==> src/rtl/bit_entry_sequencer.sv <==
// Button-entry transmitter: replays an accepted word MSB-first as timed
// enter0/enter1 pulses followed by confirm, or a clear pulse on abort.
module bit_entry_sequencer #(
  parameter int WIDTH        = 8,
  parameter int PULSE_CYCLES = 4,
  parameter int GAP_CYCLES   = 4
) (
  input  logic                       clock,
  input  logic                       reset,
  input  logic [WIDTH-1:0]           data_in,
  input  logic [$clog2(WIDTH+1)-1:0] bit_count,
  input  logic                       data_valid,
  output logic                       data_ready,
  input  logic                       abort,
  output logic                       enter0,
  output logic                       enter1,
  output logic                       confirm,
  output logic                       clear,
  output logic                       busy
);

  localparam int BCW  = $clog2(WIDTH + 1);
  localparam int MAXC = (PULSE_CYCLES > GAP_CYCLES) ? PULSE_CYCLES : GAP_CYCLES;
  localparam int CW   = $clog2(MAXC + 1);

  localparam logic [CW-1:0]  P_LAST  = CW'(PULSE_CYCLES - 1);
  localparam logic [CW-1:0]  G_LAST  = CW'(GAP_CYCLES - 1);
  localparam logic [BCW-1:0] BC_FULL = BCW'(WIDTH);
  localparam logic [BCW-1:0] BC_ONE  = BCW'(1);

  typedef enum logic [2:0] {
    IDLE,
    BIT_PULSE,
    BIT_GAP,
    CONF_PULSE,
    CONF_GAP,
    CLR_PULSE,
    CLR_GAP
  } state_t;

  state_t           state, state_nx;
  logic [CW-1:0]    cnt, cnt_nx;
  logic [WIDTH-1:0] shreg, shreg_nx;
  logic [BCW-1:0]   bits_left, bits_left_nx;
  logic             enter0_nx, enter1_nx, confirm_nx, clear_nx;

  // A zero or oversized request means a full-width word.
  function automatic logic [BCW-1:0] norm_count(input logic [BCW-1:0] n);
    logic [BCW-1:0] r;
    if ((n == '0) || (n > BC_FULL)) r = BC_FULL;
    else                            r = n;
    return r;
  endfunction

  always_comb begin
    state_nx     = state;
    cnt_nx       = cnt;
    shreg_nx     = shreg;
    bits_left_nx = bits_left;

    case (state)
      IDLE: begin
        if (abort) begin
          state_nx     = CLR_PULSE;
          cnt_nx       = '0;
          shreg_nx     = '0;
          bits_left_nx = '0;
        end else if (data_valid) begin
          state_nx     = BIT_PULSE;
          cnt_nx       = '0;
          shreg_nx     = data_in;
          bits_left_nx = norm_count(bit_count);
        end
      end

      BIT_PULSE: begin
        if (cnt == P_LAST) begin
          state_nx = BIT_GAP;
          cnt_nx   = '0;
        end else begin
          cnt_nx = cnt + 1'b1;
        end
      end

      BIT_GAP: begin
        if (cnt == G_LAST) begin
          cnt_nx   = '0;
          shreg_nx = shreg << 1;
          // The counter saturates at zero rather than wrapping.
          if (bits_left > BC_ONE) begin
            bits_left_nx = bits_left - 1'b1;
            state_nx     = BIT_PULSE;
          end else begin
            bits_left_nx = '0;
            state_nx     = CONF_PULSE;
          end
        end else begin
          cnt_nx = cnt + 1'b1;
        end
      end

      CONF_PULSE: begin
        if (cnt == P_LAST) begin
          state_nx = CONF_GAP;
          cnt_nx   = '0;
        end else begin
          cnt_nx = cnt + 1'b1;
        end
      end

      CONF_GAP: begin
        if (cnt == G_LAST) begin
          state_nx = IDLE;
          cnt_nx   = '0;
        end else begin
          cnt_nx = cnt + 1'b1;
        end
      end

      CLR_PULSE: begin
        if (cnt == P_LAST) begin
          state_nx = CLR_GAP;
          cnt_nx   = '0;
        end else begin
          cnt_nx = cnt + 1'b1;
        end
      end

      CLR_GAP: begin
        if (cnt == G_LAST) begin
          state_nx = IDLE;
          cnt_nx   = '0;
        end else begin
          cnt_nx = cnt + 1'b1;
        end
      end

      default: begin
        state_nx     = IDLE;
        cnt_nx       = '0;
        shreg_nx     = '0;
        bits_left_nx = '0;
      end
    endcase

    // Abort discards the word from any active state; clear states run to completion.
    if (abort && ((state == BIT_PULSE) || (state == BIT_GAP) ||
                  (state == CONF_PULSE) || (state == CONF_GAP))) begin
      state_nx     = CLR_PULSE;
      cnt_nx       = '0;
      shreg_nx     = '0;
      bits_left_nx = '0;
    end

    // Pulse outputs are decoded from the next state so they register in step with it.
    enter1_nx  = (state_nx == BIT_PULSE) &&  shreg_nx[WIDTH-1];
    enter0_nx  = (state_nx == BIT_PULSE) && !shreg_nx[WIDTH-1];
    confirm_nx = (state_nx == CONF_PULSE);
    clear_nx   = (state_nx == CLR_PULSE);
  end

  always_ff @(posedge clock) begin
    if (reset) begin
      state     <= IDLE;
      cnt       <= '0;
      shreg     <= '0;
      bits_left <= '0;
      enter0    <= 1'b0;
      enter1    <= 1'b0;
      confirm   <= 1'b0;
      clear     <= 1'b0;
    end else begin
      state     <= state_nx;
      cnt       <= cnt_nx;
      shreg     <= shreg_nx;
      bits_left <= bits_left_nx;
      enter0    <= enter0_nx;
      enter1    <= enter1_nx;
      confirm   <= confirm_nx;
      clear     <= clear_nx;
    end
  end

  assign data_ready = (state == IDLE);
  assign busy       = !data_ready;

endmodule

==> config.mk <==
export PLATFORM = asap7
export DESIGN_NAME = bit_entry_sequencer
export DESIGN_NICKNAME = d
export VERILOG_FILES = /design/src/rtl/bit_entry_sequencer.sv
export SDC_FILE = /design/constraint.sdc
export NUM_CORES = 1
export LEC_CHECK = 0
export BUFFER_PORTS_ARGS = -buffer_cell BUFx4_ASAP7_75t_R
export CAP_MARGIN = 20
export CELL_PAD_IN_SITES_DETAIL_PLACEMENT = 0
export CELL_PAD_IN_SITES_GLOBAL_PLACEMENT = 2
export CORE_ASPECT_RATIO = 2
export CORE_MARGIN = 1.2
export CORE_UTILIZATION = 37
export CORNER = WC
export CTS_CLUSTER_DIAMETER = 8
export CTS_CLUSTER_SIZE = 12
export DETAILED_ROUTE_END_ITERATION = 10
export MAX_ROUTING_LAYER = M5
export PLACE_DENSITY_LB_ADDON = 0.1
export SYNTH_ARGS = -nofsm -noshare
export SYNTH_HDL_FRONTEND = slang
export SYNTH_SLANG_ARGS = --single-unit
export TNS_END_PERCENT = 20
==> constraint.sdc <==
# times in ps, capacitances in fF
create_clock -name clock -period 550 [get_ports clock]
set_input_delay 55 -clock clock [delete_from_list [all_inputs] [get_ports clock]]
set_output_delay 55 -clock clock [all_outputs]
set_load 0.5 [all_outputs]
==> asap7_excerpts/config.mk <==
# Some lines of asap7/config.mk
# The design's config.mk overrides what is set with ?=.
export DONT_USE_CELLS          = *x1p*_ASAP7* *xp*_ASAP7*
export DONT_USE_CELLS          += SDF* ICG*
export IO_PLACER_H             ?= M4
export IO_PLACER_V             ?= M5
export PLACE_DENSITY ?= 0.60
export MIN_ROUTING_LAYER       ?= M2
export MIN_CLK_ROUTING_LAYER   ?= M4
export MAX_ROUTING_LAYER       ?= M7
==> asap7_excerpts/tech.lef <==
# Some lines of asap7/lef/asap7_tech_1x_201209.lef
LAYER M2
  TYPE ROUTING ;
  DIRECTION HORIZONTAL ;
  WIDTH 0.018 ;
  PITCH 0.045 0.036 ;
END M2
LAYER M3
  TYPE ROUTING ;
  DIRECTION VERTICAL ;
  PITCH 0.036 ;
  WIDTH 0.018 ;
END M3
LAYER M4
  TYPE ROUTING ;
  DIRECTION HORIZONTAL ;
  PITCH 0.048 ;
  WIDTH 0.024 ;
END M4
LAYER M5
  TYPE ROUTING ;
  DIRECTION VERTICAL ;
  PITCH 0.048 ;
  WIDTH 0.024 ;
END M5
LAYER M6
  TYPE ROUTING ;
  DIRECTION HORIZONTAL ;
  PITCH 0.064 ;
  WIDTH 0.032 ;
END M6
LAYER M7
  TYPE ROUTING ;
  DIRECTION VERTICAL ;
  PITCH 0.064 ;
  WIDTH 0.032 ;
  TYPE ROUTING ;
  DIRECTION VERTICAL ;
END M7
# Some lines of asap7/lef/asap7sc7p5t_28_R_1x_220121a.lef
SITE asap7sc7p5t
  CLASS CORE ;
  SIZE 0.054 BY 0.270 ;
END asap7sc7p5t
==> asap7_excerpts/setRC.tcl <==
# Some lines of asap7/setRC.tcl
# kohm/um and fF/um, for estimates until the routed wires are extracted.
set_layer_rc -layer M2 -resistance 4.62311E-02 -capacitance 1.84542E-01
set_layer_rc -layer M3 -resistance 3.63251E-02 -capacitance 1.53955E-01
set_layer_rc -layer M4 -resistance 2.03083E-02 -capacitance 1.89434E-01
set_layer_rc -layer M5 -resistance 1.93005E-02 -capacitance 1.71593E-01
set_layer_rc -layer M6 -resistance 1.18619E-02 -capacitance 1.76146E-01
set_layer_rc -layer M7 -resistance 1.25311E-02 -capacitance 1.47030E-01
set_wire_rc -signal -resistance 3.23151E-02 -capacitance 1.73323E-01
set_wire_rc -clock -resistance 5.13971E-02 -capacitance 1.44549E-01
==> asap7_excerpts/cells.lib <==
/* Excerpt of the cell library that the flow read, with its values unchanged. Cells: for some kinds
   of gate, the type with the most instances after synthesis (run 1). It also covers part of the
   worst setup path after layout (run 1). Some of that path's arcs have their delay table, with only
   the index points near the path's slews and loads. Where several tables fit an arc's edges, the
   slowest sets its delay; tables that set no delay on this path are left out. Units and nominal
   conditions, the same in each file, are given once. Other cells, attributes and tables are
   omitted. */
/* asap7/lib/NLDM/asap7sc7p5t_AO_RVT_SS_nldm_211120.lib.gz */
library (asap7sc7p5t_AO_RVT_SS_nldm_211120) {
  delay_model : table_lookup;
  capacitive_load_unit (1,ff);
  leakage_power_unit : "1pW";
  time_unit : "1ps";
  voltage_unit : "1V";
  nom_temperature : 100;
  nom_voltage : 0.63;
  operating_conditions (PVT_0P63V_100C) {
    process : 1;
    temperature : 100;
    voltage : 0.63;
  }
  lu_table_template (delay_template_7x7_x1) {
    variable_1 : input_net_transition;
    variable_2 : total_output_net_capacitance;
  }
  cell (AO221x1_ASAP7_75t_R) {
    area : 0.1458;
    pin (Y) {
      direction : output;
      function : "(A1 * A2) + (B1 * B2) + (C)";
      timing () {
        related_pin : "B1";
        timing_sense : positive_unate;
        timing_type : combinational;
        when : "(A1 * !A2 * B2 * !C)";
        cell_rise (delay_template_7x7_x1) {
          index_1 ("80, 160, 320");
          index_2 ("0.72, 1.44");
          values ( \
            "55.2437, 61.3015", \
            "70.1138, 76.4689", \
            "91.037, 98.1505" \
          );
        }
      }
    }
    pin (A1) {
      direction : input;
      capacitance : 0.437155;
    }
    pin (A2) {
      direction : input;
      capacitance : 0.404668;
    }
    pin (B1) {
      direction : input;
      capacitance : 0.483656;
    }
    pin (B2) {
      direction : input;
      capacitance : 0.451061;
    }
    pin (C) {
      direction : input;
      capacitance : 0.447895;
    }
  }
}
/* asap7/lib/NLDM/asap7sc7p5t_INVBUF_RVT_SS_nldm_220122.lib.gz */
library (asap7sc7p5t_INVBUF_RVT_SS_nldm_211120) {
  cell (INVx1_ASAP7_75t_R) {
    area : 0.04374;
    leakage_power () {
      value : 707.158;
    }
    pin (Y) {
      direction : output;
      function : "!A";
    }
    pin (A) {
      direction : input;
      capacitance : 0.578766;
    }
  }
}
/* asap7/lib/NLDM/asap7sc7p5t_OA_RVT_SS_nldm_211120.lib.gz */
library (asap7sc7p5t_OA_RVT_SS_nldm_211120) {
  lu_table_template (delay_template_7x7_x1) {
    variable_1 : input_net_transition;
    variable_2 : total_output_net_capacitance;
  }
  cell (OA211x2_ASAP7_75t_R) {
    area : 0.11664;
    leakage_power () {
      value : 2244.72;
    }
    pin (Y) {
      direction : output;
      function : "(A1 * B * C) + (A2 * B * C)";
    }
    pin (A1) {
      direction : input;
      capacitance : 0.452518;
    }
    pin (A2) {
      direction : input;
      capacitance : 0.481403;
    }
    pin (B) {
      direction : input;
      capacitance : 0.364942;
    }
    pin (C) {
      direction : input;
      capacitance : 0.375156;
    }
  }
  cell (OAI21x1_ASAP7_75t_R) {
    area : 0.11664;
    pin (Y) {
      direction : output;
      function : "(!A1 * !A2) + (!B)";
      timing () {
        related_pin : "B";
        timing_sense : negative_unate;
        timing_type : combinational;
        when : "(!A1 * A2)";
        cell_rise (delay_template_7x7_x1) {
          index_1 ("40, 80");
          index_2 ("5.76, 11.52, 23.04");
          values ( \
            "37.7898, 56.5249, 93.3597", \
            "51.2348, 71.7405, 108.416" \
          );
        }
      }
    }
    pin (A1) {
      direction : input;
      capacitance : 1.02824;
    }
    pin (A2) {
      direction : input;
      capacitance : 0.874367;
    }
    pin (B) {
      direction : input;
      capacitance : 1.16756;
    }
  }
}
/* asap7/lib/NLDM/asap7sc7p5t_SEQ_RVT_SS_nldm_220123.lib */
library (asap7sc7p5t_SEQ_RVT_SS_nldm_220123) {
  lu_table_template (delay_template_7x7) {
    variable_1 : input_net_transition;
    variable_2 : total_output_net_capacitance;
  }
  cell (DFFHQNx1_ASAP7_75t_R) {
    area : 0.2916;
    leakage_power () {
      value : 3148.24;
    }
    pin (QN) {
      direction : output;
      function : "IQN";
      timing () {
        related_pin : "CLK";
        timing_sense : non_unate;
        timing_type : rising_edge;
        cell_rise (delay_template_7x7) {
          index_1 ("40, 80");
          index_2 ("5.76, 11.52");
          values ( \
            "122.435, 160.434", \
            "132.8, 170.79" \
          );
        }
      }
    }
    pin (CLK) {
      direction : input;
      capacitance : 0.446638;
    }
    pin (D) {
      direction : input;
      capacitance : 0.524726;
    }
    ff (IQN,IQNN) {
      clocked_on : "CLK";
      next_state : "!D";
    }
  }
}
/* asap7/lib/NLDM/asap7sc7p5t_SIMPLE_RVT_SS_nldm_211120.lib.gz */
library (asap7sc7p5t_SIMPLE_RVT_SS_nldm_211120) {
  lu_table_template (delay_template_7x7_x1) {
    variable_1 : input_net_transition;
    variable_2 : total_output_net_capacitance;
  }
  cell (AND2x2_ASAP7_75t_R) {
    area : 0.08748;
    leakage_power () {
      value : 2258.46;
    }
    pin (Y) {
      direction : output;
      function : "(A * B)";
    }
    pin (A) {
      direction : input;
      capacitance : 0.447496;
    }
    pin (B) {
      direction : input;
      capacitance : 0.490388;
    }
  }
  cell (AND4x2_ASAP7_75t_R) {
    area : 0.11664;
    pin (Y) {
      direction : output;
      function : "(A * B * C * D)";
      timing () {
        related_pin : "B";
        timing_sense : positive_unate;
        timing_type : combinational;
        cell_rise (delay_template_7x7_x1) {
          index_1 ("10, 20, 40");
          index_2 ("1.44, 2.88");
          values ( \
            "51.2255, 58.6372", \
            "53.5712, 60.9657", \
            "58.2064, 65.751" \
          );
        }
      }
    }
    pin (A) {
      direction : input;
      capacitance : 0.551918;
    }
    pin (B) {
      direction : input;
      capacitance : 0.510145;
    }
    pin (C) {
      direction : input;
      capacitance : 0.506516;
    }
    pin (D) {
      direction : input;
      capacitance : 0.524189;
    }
  }
  cell (NAND2x1_ASAP7_75t_R) {
    area : 0.08748;
    pin (Y) {
      direction : output;
      function : "(!A) + (!B)";
      timing () {
        related_pin : "A";
        timing_sense : negative_unate;
        timing_type : combinational;
        cell_fall (delay_template_7x7_x1) {
          index_1 ("80, 160, 320");
          index_2 ("0.72, 1.44");
          values ( \
            "23.3257, 28.7459", \
            "28.8695, 36.6375", \
            "33.6787, 45.0014" \
          );
        }
      }
    }
    pin (A) {
      direction : input;
      capacitance : 0.924899;
    }
    pin (B) {
      direction : input;
      capacitance : 0.924444;
    }
  }
  cell (OR4x2_ASAP7_75t_R) {
    area : 0.11664;
    pin (Y) {
      direction : output;
      function : "(A) + (B) + (C) + (D)";
      timing () {
        related_pin : "D";
        timing_sense : positive_unate;
        timing_type : combinational;
        cell_fall (delay_template_7x7_x1) {
          index_1 ("20, 40, 80");
          index_2 ("1.44, 2.88, 5.76");
          values ( \
            "73.4772, 80.8113, 92.2387", \
            "76.6052, 83.9316, 95.3649", \
            "82.3761, 89.707, 101.082" \
          );
        }
      }
    }
    pin (A) {
      direction : input;
      capacitance : 0.552405;
    }
    pin (B) {
      direction : input;
      capacitance : 0.507768;
    }
    pin (C) {
      direction : input;
      capacitance : 0.505396;
    }
    pin (D) {
      direction : input;
      capacitance : 0.523285;
    }
  }
}
Yosys cells after proc, flatten, opt, wreduce, memory -nomap -nowiden
Cells that the tools add are included.
{ "classes": {"add_sub_neg": 2, "n_lt_le_gt_ge": 2, "n_eq_ne": 12, "muxes": 25, "bitwise": 1, "reduce_logical": 16} }
{ "ops": {"columns": ["operator", "count"], "rows": [
  ["two-way mux 3 bit", 11],
  ["two-way mux 8 bit", 4],
  ["case mux 8 bit (3 select lines)", 1],
  ["two-way mux 4 bit", 5],
  ["case mux 3 bit (6 select lines)", 1],
  ["equality test 3 x 2 -> 1 bit (second input constant)", 4],
  ["equality test 3 bit (second input constant)", 4],
  ["case mux 4 bit (3 select lines)", 1],
  ["equality test 3 x 1 -> 1 bit (second input constant)", 2],
  ["case mux 3 bit (2 select lines)", 1],
  ["OR reduction 6 bit", 1],
  ["OR reduction 5 bit", 1],
  ["> comparator 4 x 1 -> 1 bit (second input constant)", 1],
  ["> comparator 4 bit (second input constant)", 1],
  ["logical NOT 4 bit", 1],
  ["logical OR 1 bit", 4],
  ["OR reduction 2 bit", 2],
  ["subtractor 4 x 1 -> 4 bit (second input constant)", 1],
  ["adder 3 x 1 -> 3 bit (second input constant)", 1],
  ["logical AND 1 bit", 3],
  ["logical NOT 3 bit", 1],
  ["!= test 3 x 2 -> 1 bit (second input constant)", 1],
  ["AND reduction 3 bit", 1],
  ["logical NOT 1 bit", 2],
  ["3 further kinds", 3]
]} }
{ "word_totals": {"ff_bits": 22, "input_bits": 16, "output_inout_bits": 6, "elab_cells": 67} }

Longest topological paths before layout
Gate-level depths: netlist (run 1).
{ "logic_depth": {"depth_word": 8, "mapped_depth": 8} }

Least setup slack after synthesis (run 1)
OpenSTA, ideal clock, no wires.
{ "synth_path": {"path_kind": "register -> register", "startpoint": "register state[1]", "endpoint": "register enter1", "t_arrival_ps": 367.9, "setup_slack_ps": 152.2, "path_stages_with_launch": 7, "path_buffers": 1, "synth_period_minus_slack_ps": 397.8, "cell_sequence": "DFFHQNx1 > INVx1 > OR4x2 > OAI21x1 > BUFx6f > AO221x1 > AND4x2"} }
{ "synth_between": {"elab_chain_len": 8, "word_cells_on_any_way": 26} }
{ "synth_lines": {"columns": ["element", "line_no", "source"], "rows": [
  ["start: declaration", "41", "state_t state, state_nx;"],
  ["start signal: assignment", "173", "state <= state_nx;"],
  ["parallel branches: the longest is 7 deep, another holds case mux 3 bit (6 select lines)", null, null],
  ["logical AND 1 bit *", "156", "enter1_nx = (state_nx == BIT_PULSE) && shreg_nx[WIDTH-1];"],
  ["end signal: assignment", "178", "enter1 <= enter1_nx;"],
  ["end: declaration", "16", "output logic enter1,"]
]} }
Mark *: on every way between the ends.
A chain may end at the register's enable or synchronous reset.

Worst setup path in the final report (run 1)
{ "layout_path": {"startpoint": "register state[2]", "endpoint": "register enter1"} }
The elaborated chain is that of the path after synthesis.

The excerpt's cells in the synthesized netlist (run 1)
{ "synth_cell_usage": {"columns": ["cell_type", "count", "total_area_um2"], "rows": [
  ["INVx1", 27, 1.181],
  ["DFFHQNx1", 22, 6.415],
  ["OA211x2", 11, 1.283],
  ["AND2x2", 10, 0.875],
  ["AO221x1", 9, 1.312],
  ["NAND2x1", 5, 0.437],
  ["OAI21x1", 2, 0.233],
  ["AND4x2", 1, 0.117],
  ["OR4x2", 1, 0.117],
  ["other types (21)", 73, 7.946],
  ["total", 161, 19.916]
]} }

Cell delays on the worst setup path of the routed design (run 1)
With extracted wires. A load is pins plus wire; the timer also models wire resistance, so a delay can differ from the table's value at that load.
{ "layout_path_start": {"path_kind": "register -> register", "launch_clock_arrival_ps": 75.2} }
{ "layout_arcs": {"columns": ["cell_type", "arc", "edge_in_out", "wire_delay_in_ps", "in_slew_ps", "fanout", "load_cap_fF", "arc_delay_ps"], "rows": [
  ["DFFHQNx1", "CLK->QN", "rise->rise", 0.0, 66.2, 14, 10.26, 158.1],
  ["NAND2x1", "A->Y", "rise->fall", 1.8, 166.0, 2, 1.26, 34.9],
  ["OR4x2", "D->Y", "fall->fall", 0.1, 41.4, 5, 4.50, 90.3],
  ["OAI21x1", "B->Y", "fall->rise", 0.4, 46.2, 12, 7.89, 46.3],
  ["AO221x1", "B1->Y", "rise->rise", 1.8, 125.9, 2, 1.17, 67.6],
  ["AND4x2", "B->Y", "rise->rise", 0.1, 29.4, 1, 0.58, 51.3]
]} }
{ "layout_capture": {"t_arrival_ps": 528.0, "required_time_ps": 611.7, "setup_slack_ps": 83.7} }

==> results of run 1 <==
[state kept, by name, indices dropped and copies added (netlist names)]
signal,cells
enter0,1
confirm,1
clear,1
state,3
cnt,3
shreg,8
enter1,1
bits_left,4
[cell type report]
type	count	area, um2
tap	74	2.158
fill	284	28.80
clock inverter	1	0.07290
multi-input combinational	93	10.19
sequential	22	6.415
timing repair buffer	22	2.216
clock buffer	3	0.2187
inverter	27	1.181
[worst min-delay path, delay by kind of cell]
kind | cells | cell delay (ps)
and+or+nand+nor | 1 | 30
buffers and inverters | 2 | 41
[path summary, 6_finish.rpt]
check	startpoint	to	slack (ps)	depth (start not counted)
worst max-delay path	state[2]	enter1	84	5
worst min-delay path	reset	state[2]	18	3
worst max register to register	state[2]	enter1	84	5
worst min register to register	cnt[1]	cnt[1]	107	2
[power breakdown]
part / leakage (nW) / switching, mW / internal, mW
registers: 58.4 / 0.00219 / 0.0402
logic: 192 / 0.00901 / 0.0112
clock network: 3.89 / 0.0121 / 0.00507
total: 255 / 0.0233 / 0.0565
[per-layer routing]
metal,vias to the layer above,wire length (um),GRT usage,share of wire
M7,-,0,-,0
M6,0,0,-,0
M5,0,23,0.02554,0.057
M4,15,22,0.006762,0.055
M3,91,206,0.1082,0.51
M2,776,149,0.1059,0.37
M1,576,-,-,-
[cell usage after synthesis, types with 6 or more instances]
cell type and instances:
INVx1 27, DFFHQNx1 22, OA211x2 11, AND2x2 10, AO221x1 9, BUFx6f 9
AND4x1 8, OA21x2 8, AO21x1 7, BUFx3 6
[cell usage in the layout (no fill, tap or decap), types with 5 or more instances in the layout]
master	n
NAND2x1	5
BUFx4	21
AO221x1	9
AND3x1	5
OR3x1	5
DFFHQNx1	22
AND4x1	8
OA211x2	11
AO21x1	7
OA21x2	8
AND2x2	10
INVx1	27
[kinds of logic (layout without fill, tap and decap cells)]
logic type	Yosys count	after routing	synth area share
AO/OA/AOI/OAI	48	48	0.2862
XOR/XNOR	1	1	0.008785
buffers and inverters	46	53	0.1662
flip-flops	22	22	0.3221
AND/OR/NAND/NOR	44	44	0.2167
[per-stage QoR]
step	cell area (um2)	utilization	power [mW]
floorplan	19.92	-	0.06363
global placement	22.16	0.4324	0.06447
detailed placement	22.16	0.4324	0.06456
CTS	22.45	0.4381	0.08074
global route	22.45	0.4381	0.08319
finish	22.45	0.4381	0.08012
==> results.md, run 1 <==
- Worst stage delay on the critical path: 158 ps
- Synth top area cells: DFFHQNx1 32%, AO221x1 6.6%, BUFx6f 6.6%
- Min Tclk post-route: 466.3 ps
- Max Clock Skew: 9.890 ps
- Final Max Tran Viols: 0
- Fmax: 2.145 GHz
- Net count, final: 185
- Status: finished clean
- Main synth FF type: DFFHQNx1
- DR WL/cell: 1.657 um
- Cell variety after synth: 30
- Sequential cell area fraction in the yosys report: 0.3221
- H-tree depth: 1
- Ys async rst share: 0
- Dpl hpwl: 311 um
- Final worst-path cycle share: 0.8477
- Cell Area, Synth: 19.92 um2
- CTS Sinks: 22
- Clock Latency Late Sink: 75 ps
- Ratio of cells with drive above 1 in the final layout: 0.3571
- Synth Instances: 161
- WP buf/inv: 0
- Total number of vias: 1458
- Hold buffers post-CTS: 0
- Min-delay worst type: input pin to register
- Maximum vdd drop: 1.175 mV
- Worst Tran Pin Value: 167.3 ps
- Via density: 6.025
- Vias in the first global route: 1354
- Max Buffers Root-to-Sink: 2
- CP top delay family: simple AND/OR/NAND/NOR gates
- Crit end category: register
- Clk pin slew, worst setup/hold paths: 66 ps
- Dpl ws: 87.26 ps
- Routed Antenna Nets: 0
- Rows: 37
- Setup TNS: 0 ps
- Worst path required time: 612 ps
- Die span in y: 12.77 um
- Starting density of the core: 0.3886
- Port buffer count: 21
- Fin. Hold Viols: 0
- PnR worst setup slack: 83.74 ps
- Power per standard cell area: 3568 nW/um2
- Root Buffer: BUFx2
- Die Width: 7.587 um
- CP Data Arrival Time: 528 ps
- Setup Fix Bufs, Post-CTS: 0
- Final hold slack: 18.28 ps
- Post-Place Cells: 238
- Mapped Nets: 177
- CTS buffer count: 3
- Worst Path Max Fanout: 14
- Slowest cell on the critical path: DFFHQNx1
- Placer Congestion: 0.4891
- Crit Path Class: register to register
- Total track usage: 0.06635
- Area added between synthesis and finish: 12.74%
- Final setup violation count: 0
- Core area: 51.25 um2
- Final Non-Filler Cells: 242
- Clock tree from TritonCTS: built
- Global route total overflow: 0
- Top-area cell type share of the netlist area: 0.3221
- Global-route wire length before repair: 640 um
- RSZ-0062 raised after global routing: no
- Routed wire length: 401 um
- Post-CTS Resized: 0
- Antenna cells: 0
- # IOs: 22
- 1st-pass router iterations: 4
- Synth warnings: 1
- DR DRC count: 0
- Yosys reg bits: 22
- Number of DRC markers in iteration 0: 43
- DIE AREA: 96.92 um2
- Relative slew slack: 0.4771
- Mean Syn Cell Area: 0.1237 um2
- CP Cell Sequence: NAND2x1 -> OR4x2 -> OAI21x1 -> AO221x1 -> AND4x2
- Largest net degree at the start of global routing: 18
- Lkg Pwr: 254.5 nW
- Max_cap viols: 0
- Startpoint types: register
- Yosys top cell by area: DFFHQNx1
No activity file was read; power rests on OpenSTA's default activity.
==> run 2: changes to the inputs <==
==> constraint.sdc (replaced) <==
# times in ps, capacitances in fF
create_clock -name clock -period 450 [get_ports clock]
set_input_delay 45 -clock clock [delete_from_list [all_inputs] [get_ports clock]]
set_output_delay 45 -clock clock [all_outputs]
set_load 0.5 [all_outputs]
==> run 2 against run 1 <==
Compared with the run above:
- combinational power up 30%
- fmax up 8.1%
- hold slack worse by 2.3 ps
- worst setup slack worse by 65 ps
- cell count up 4.1%
- critical path type unchanged
- total power up 26%
- routed wire length up 5.2%
- critical path depth up 1
- flip-flop and latch count unchanged
- sequential share of layout area down 1.1 points
- sequential power up 22%
==> results.md, run 2 (synthesized netlist as in run 1, its figures left out) <==
- Largest net degree at the start of global routing: 18
- Clk pin slew, worst setup/hold paths: 60 ps
- CTS Sinks: 22
- Root Buffer: BUFx2
- Most frequent cells in the layout: 27 x INVx1, 22 x DFFHQNx1, 21 x BUFx4
- Total number of vias: 1450
- Core area: 51.25 um2
- PnR worst setup slack: 18.83 ps
- Die span in y: 12.77 um
- Overall Power: 100.8 uW
- CP Data Arrival Time: 483 ps
- DIE AREA: 96.92 um2
- Vias in the first global route: 1475
- Dpl ws: 29.33 ps
- Power per standard cell area: 4322 nW/um2
- Fmax: 2.319 GHz
- Detail Route M4 WL: 17 um
- Lkg Pwr: 272.4 nW
- Min-delay worst type: input pin to register
- Layout fillers: 294
- Setup Fix Bufs, Post-CTS: 0
- DR DRC count: 0
- H-tree depth: 1
- Multi-input gate area: 10.19 um2
- Global-route wire length before repair: 684 um
- Cell area after layout: 23.31 um2
- M4 usage: 0.008453
- Routed Antenna Nets: 0
- CTS buffer count: 3
- Largest reg by FF count: shreg
- Worst Tran Pin Value: 132.0 ps
- Worst Path Max Fanout: 11
- Worst path required time: 502 ps
- Max Clock Skew: 6.422 ps
- Placer Congestion: 0.5143
- Final worst-path cycle share: 0.9582
- Die Width: 7.587 um
- Cell Area, Placed: 22.98 um2
- Fin. Hold Viols: 0
- Status: finished clean
- Rows: 37
- GRT M3 Usage: 0.1241
- Hold buffers post-CTS: 0
- Biggest regs: shreg (8), bits_left (4)
- Max Buffers Root-to-Sink: 2
- Clock Latency Late Sink: 71 ps
- Register area: 6.415 um2
- Routed wire length: 422 um
- Slowest cell on the critical path: DFFHQNx1
- Crit Path Class: register to register
- Global route total overflow: 0
- Final Max Tran Viols: 0
- Final Non-Filler Cells: 252
- # IOs: 22
- Relative slew slack: 0.5876
- 1st-pass router iterations: 4
- Setup TNS: 0 ps
- M2 Use GR: 0.1051
- Most Crowded Layer GR: M3
- Startpoint types: register
- Total track usage: 0.07022
- Number of DRC markers in iteration 0: 43
- Antenna cells: 0
- Post-CTS Resized: 0
- Final setup violation count: 0
- Area added between synthesis and finish: 17.06%
- Most common cell after layout, fill and taps aside: INVx1
- DR WL M3: 229 um
- CP Cell Sequence: NAND2x1 -> OR4x2 -> OAI21x1 -> BUFx2 -> AO221x1 -> OA211x2
- Net count, final: 195
- Final Util: 0.4549
- Dpl hpwl: 337.8 um
- Crit end category: register
- Ratio of cells with drive above 1 in the final layout: 0.3933
- Post-Place Cells: 248
- Via density: 5.754
- Max_cap viols: 0
- Clock tree from TritonCTS: built
- Final hold slack: 15.99 ps
- M2 WL: 157 um
- Port buffer count: 21
- RSZ-0062 raised after global routing: no
- Worst stage delay on the critical path: 142 ps
- Starting density of the core: 0.3886
- R2r setup slk: 19 ps
- Largest register FFs: 8
- Maximum vdd drop: 1.640 mV
- Min Tclk post-route: 431.2 ps
- DR WL/cell: 1.675 um
## run 2: cell count changes in the layout (fill, tap and decap cells not counted), sizes merged
cell,change
BUF,+11
INV,-1
## run 2: path summary, 6_finish.rpt
| check | start | to | cells after the start |
|---|---|---|---|
| worst max-delay path | state[2] | shreg[3] | 6 |
| worst min-delay path | reset | state[2] | 3 |
| worst max register to register | state[2] | shreg[3] | 6 |
| worst min register to register | cnt[1] | cnt[1] | 2 |
## run 2: final cells by class
cell class / instances / area share
clock buffer: 4 / 0.01438
inverter: 27 / 0.05066
multi-input combinational: 93 / 0.4371
sequential: 22 / 0.2752
tap: 74 / 0.09256
timing repair buffer: 32 / 0.1301
## run 2: per-layer routing
layer  share of wire  up-vias
M7                 0        -
M6                 0        0
M5             0.040        0
M4             0.040       12
M3              0.54       61
M2              0.37      781
M1                 -      596
## run 2: worst max-delay path: cells and delay by family (launching register included)
kind	cells	cell delay [ps]
compound gates	3	100
buf+inv	1	45
simple gates	2	123
flops	1	142
## run 2: power breakdown
part           switching (mW)  internal, mW  leakage (nW)
Combinational          0.0117        0.0147           209
Sequential            0.00244        0.0492          58.4
Clock                  0.0139       0.00853          4.71
Total                  0.0281        0.0724           272
==> run 3: changes to the inputs <==
--- a/config.mk
+++ b/config.mk
@@ -5,8 +5,7 @@
 export SDC_FILE = /design/constraint.sdc
 export NUM_CORES = 1
 export LEC_CHECK = 0
-export BUFFER_PORTS_ARGS = -buffer_cell BUFx4_ASAP7_75t_R
-export CAP_MARGIN = 20
+export BUFFER_PORTS_ARGS = -buffer_cell BUFx2_ASAP7_75t_R
 export CELL_PAD_IN_SITES_DETAIL_PLACEMENT = 0
 export CELL_PAD_IN_SITES_GLOBAL_PLACEMENT = 2
 export CORE_ASPECT_RATIO = 2
==> run 3 against run 2 <==
Compared with the run above:
- flip-flop and latch count unchanged
- cell count down 1.2%
- hold slack worse by 5.1 ps
- sequential share of layout area up 1.2 points
- register-to-register slack better by 4 ps
- global-route usage down 0.25 points
- first-iteration DRC count down 28%
- clock-buffer cell count down 1
- die area unchanged
- fmax up 0.92%
- non-clock buffer count down 2
- critical path type unchanged
- critical endpoint is now enter0
==> results.md, run 3 (synthesized netlist as in run 1, its figures left out) <==
- Die span in y: 12.77 um
- Most frequent cells in the layout: 32 x BUFx2, 27 x INVx1, 22 x DFFHQNx1
- CTS buffer count: 3
- Final worst-path cycle share: 0.9494
- CP Cell Sequence: NAND2x1 -> OR4x2 -> OAI21x1 -> BUFx2 -> AOI221x1 -> OA211x2
- Worst Path Max Fanout: 10
- Number of DRC markers in iteration 0: 31
- Largest reg by FF count: shreg
- Largest net degree at the start of global routing: 18
- DR WL/cell: 1.651 um
- Lkg Pwr: 246.1 nW
- Relative slew slack: 0.5935
- H-tree depth: 1
- RSZ-0062 raised after global routing: no
- Max_cap viols: 0
- Net count, final: 193
- Worst stage delay on the critical path: 139 ps
- Fmax: 2.341 GHz
- # IOs: 22
- Worst path required time: 521 ps
- PnR worst setup slack: 22.78 ps
- CTS Sinks: 22
- WP buf/inv: 1
- Final Max Tran Viols: 0
- Routed wire length: 411 um
- Biggest regs: shreg (8), bits_left (4)
- Final Non-Filler Cells: 249
- Port buffer count: 21
- Via density: 5.695
- Crit Path Class: register to register
- DR DRC count: 0
- Power per standard cell area: 4254 nW/um2
- Worst Tran Pin Value: 130.1 ps
- Rows: 37
- Die Width: 7.587 um
- Dpl hpwl: 331 um
- Max Clock Skew: 6.504 ps
- Antenna cells: 0
- Ratio of cells with drive above 1 in the final layout: 0.3829
- Area added between synthesis and finish: 12.30%
- Global route total overflow: 0
- Status: finished clean
- Clk pin slew, worst setup/hold paths: 57 ps
- Post-CTS Resized: 0
- Final hold slack: 10.87 ps
- Overall Power: 95.15 uW
- Min Tclk post-route: 427.2 ps
- Placer Congestion: 0.5026
- Setup TNS: 0 ps
- Fin. Hold Viols: 0
- Total track usage: 0.06771
- Dpl ws: 28.84 ps
- Hold buffers post-CTS: 0
- Global-route wire length before repair: 653 um
- Final setup violation count: 0
- Vias in the first global route: 1393
- Startpoint types: register
- Root Buffer: BUFx2
- Clock tree from TritonCTS: built
- Crit end category: register
- 1st-pass router iterations: 4
- Largest register FFs: 8
- Min-delay worst type: input pin to register
- Maximum vdd drop: 1.492 mV
- Clock Latency Late Sink: 71 ps
- CP Data Arrival Time: 498 ps
- Slowest cell on the critical path: DFFHQNx1
- Core area: 51.25 um2
- DIE AREA: 96.92 um2
- Most common cell after layout, fill and taps aside: BUFx2
- Routed Antenna Nets: 0
- Total number of vias: 1418
- Max Buffers Root-to-Sink: 2
- Post-Place Cells: 246
- Starting density of the core: 0.3886
- Setup Fix Bufs, Post-CTS: 0
- CP top delay family: flip-flops
run 3: changes by cell type in the layout (fill, tap and decap cells not counted):
cell,change
BUFx4,-21
BUFx6f,-1
BUFx2,+20
BUFx4f,-1
run 3: final timing paths:
| check | start | to | slack [ps] | cells past startpoint |
|---|---|---|---|---|
| worst min register to register | cnt[1] | cnt[1] | 106 | 2 |
| worst max-delay path | state[2] | enter0 | 23 | 6 |
| worst max register to register | state[2] | enter0 | 23 | 6 |
| worst min-delay path | reset | state[2] | 11 | 3 |
run 3: area by class of cell:
cell class	count	area, um2
clock buffers	3	0.2187
well taps	74	2.158
fillers	294	28.88
repair buffers	30	2.202
inverters	27	1.181
flip-flops and latches	22	6.415
multi-input cells	93	10.19
run 3: power breakdown:
part           switching, mW  internal (mW)
Clock                 0.0133        0.00542
Sequential           0.00235         0.0491
Combinational         0.0116         0.0131
run 3: worst register-to-register path, stage delays in order, from the launching register on:
cell      delay, ps
DFFHQNx1        139
NAND2x1          34
OR4x2            90
OAI21x1          27
BUFx2            45
AOI221x1         32
OA211x2          61
run 3: routing by layer:
layer,GRT usage,share of wire,wire (um)
M2,0.09989,0.37,152
M7,-,0,0
M6,-,0,0
M3,0.1182,0.54,223
M5,0.02178,0.044,18
M4,0.009721,0.041,17
run 3: stage by stage:
| stage | util | cell area [um2] |
|---|---|---|
| after floorplan | - | 19.92 |
| after global placement | 0.4321 | 22.15 |
| after detailed placement | 0.4321 | 22.15 |
| after CTS | 0.4364 | 22.37 |
| after global routing | 0.4364 | 22.37 |
| final | 0.4364 | 22.37 |
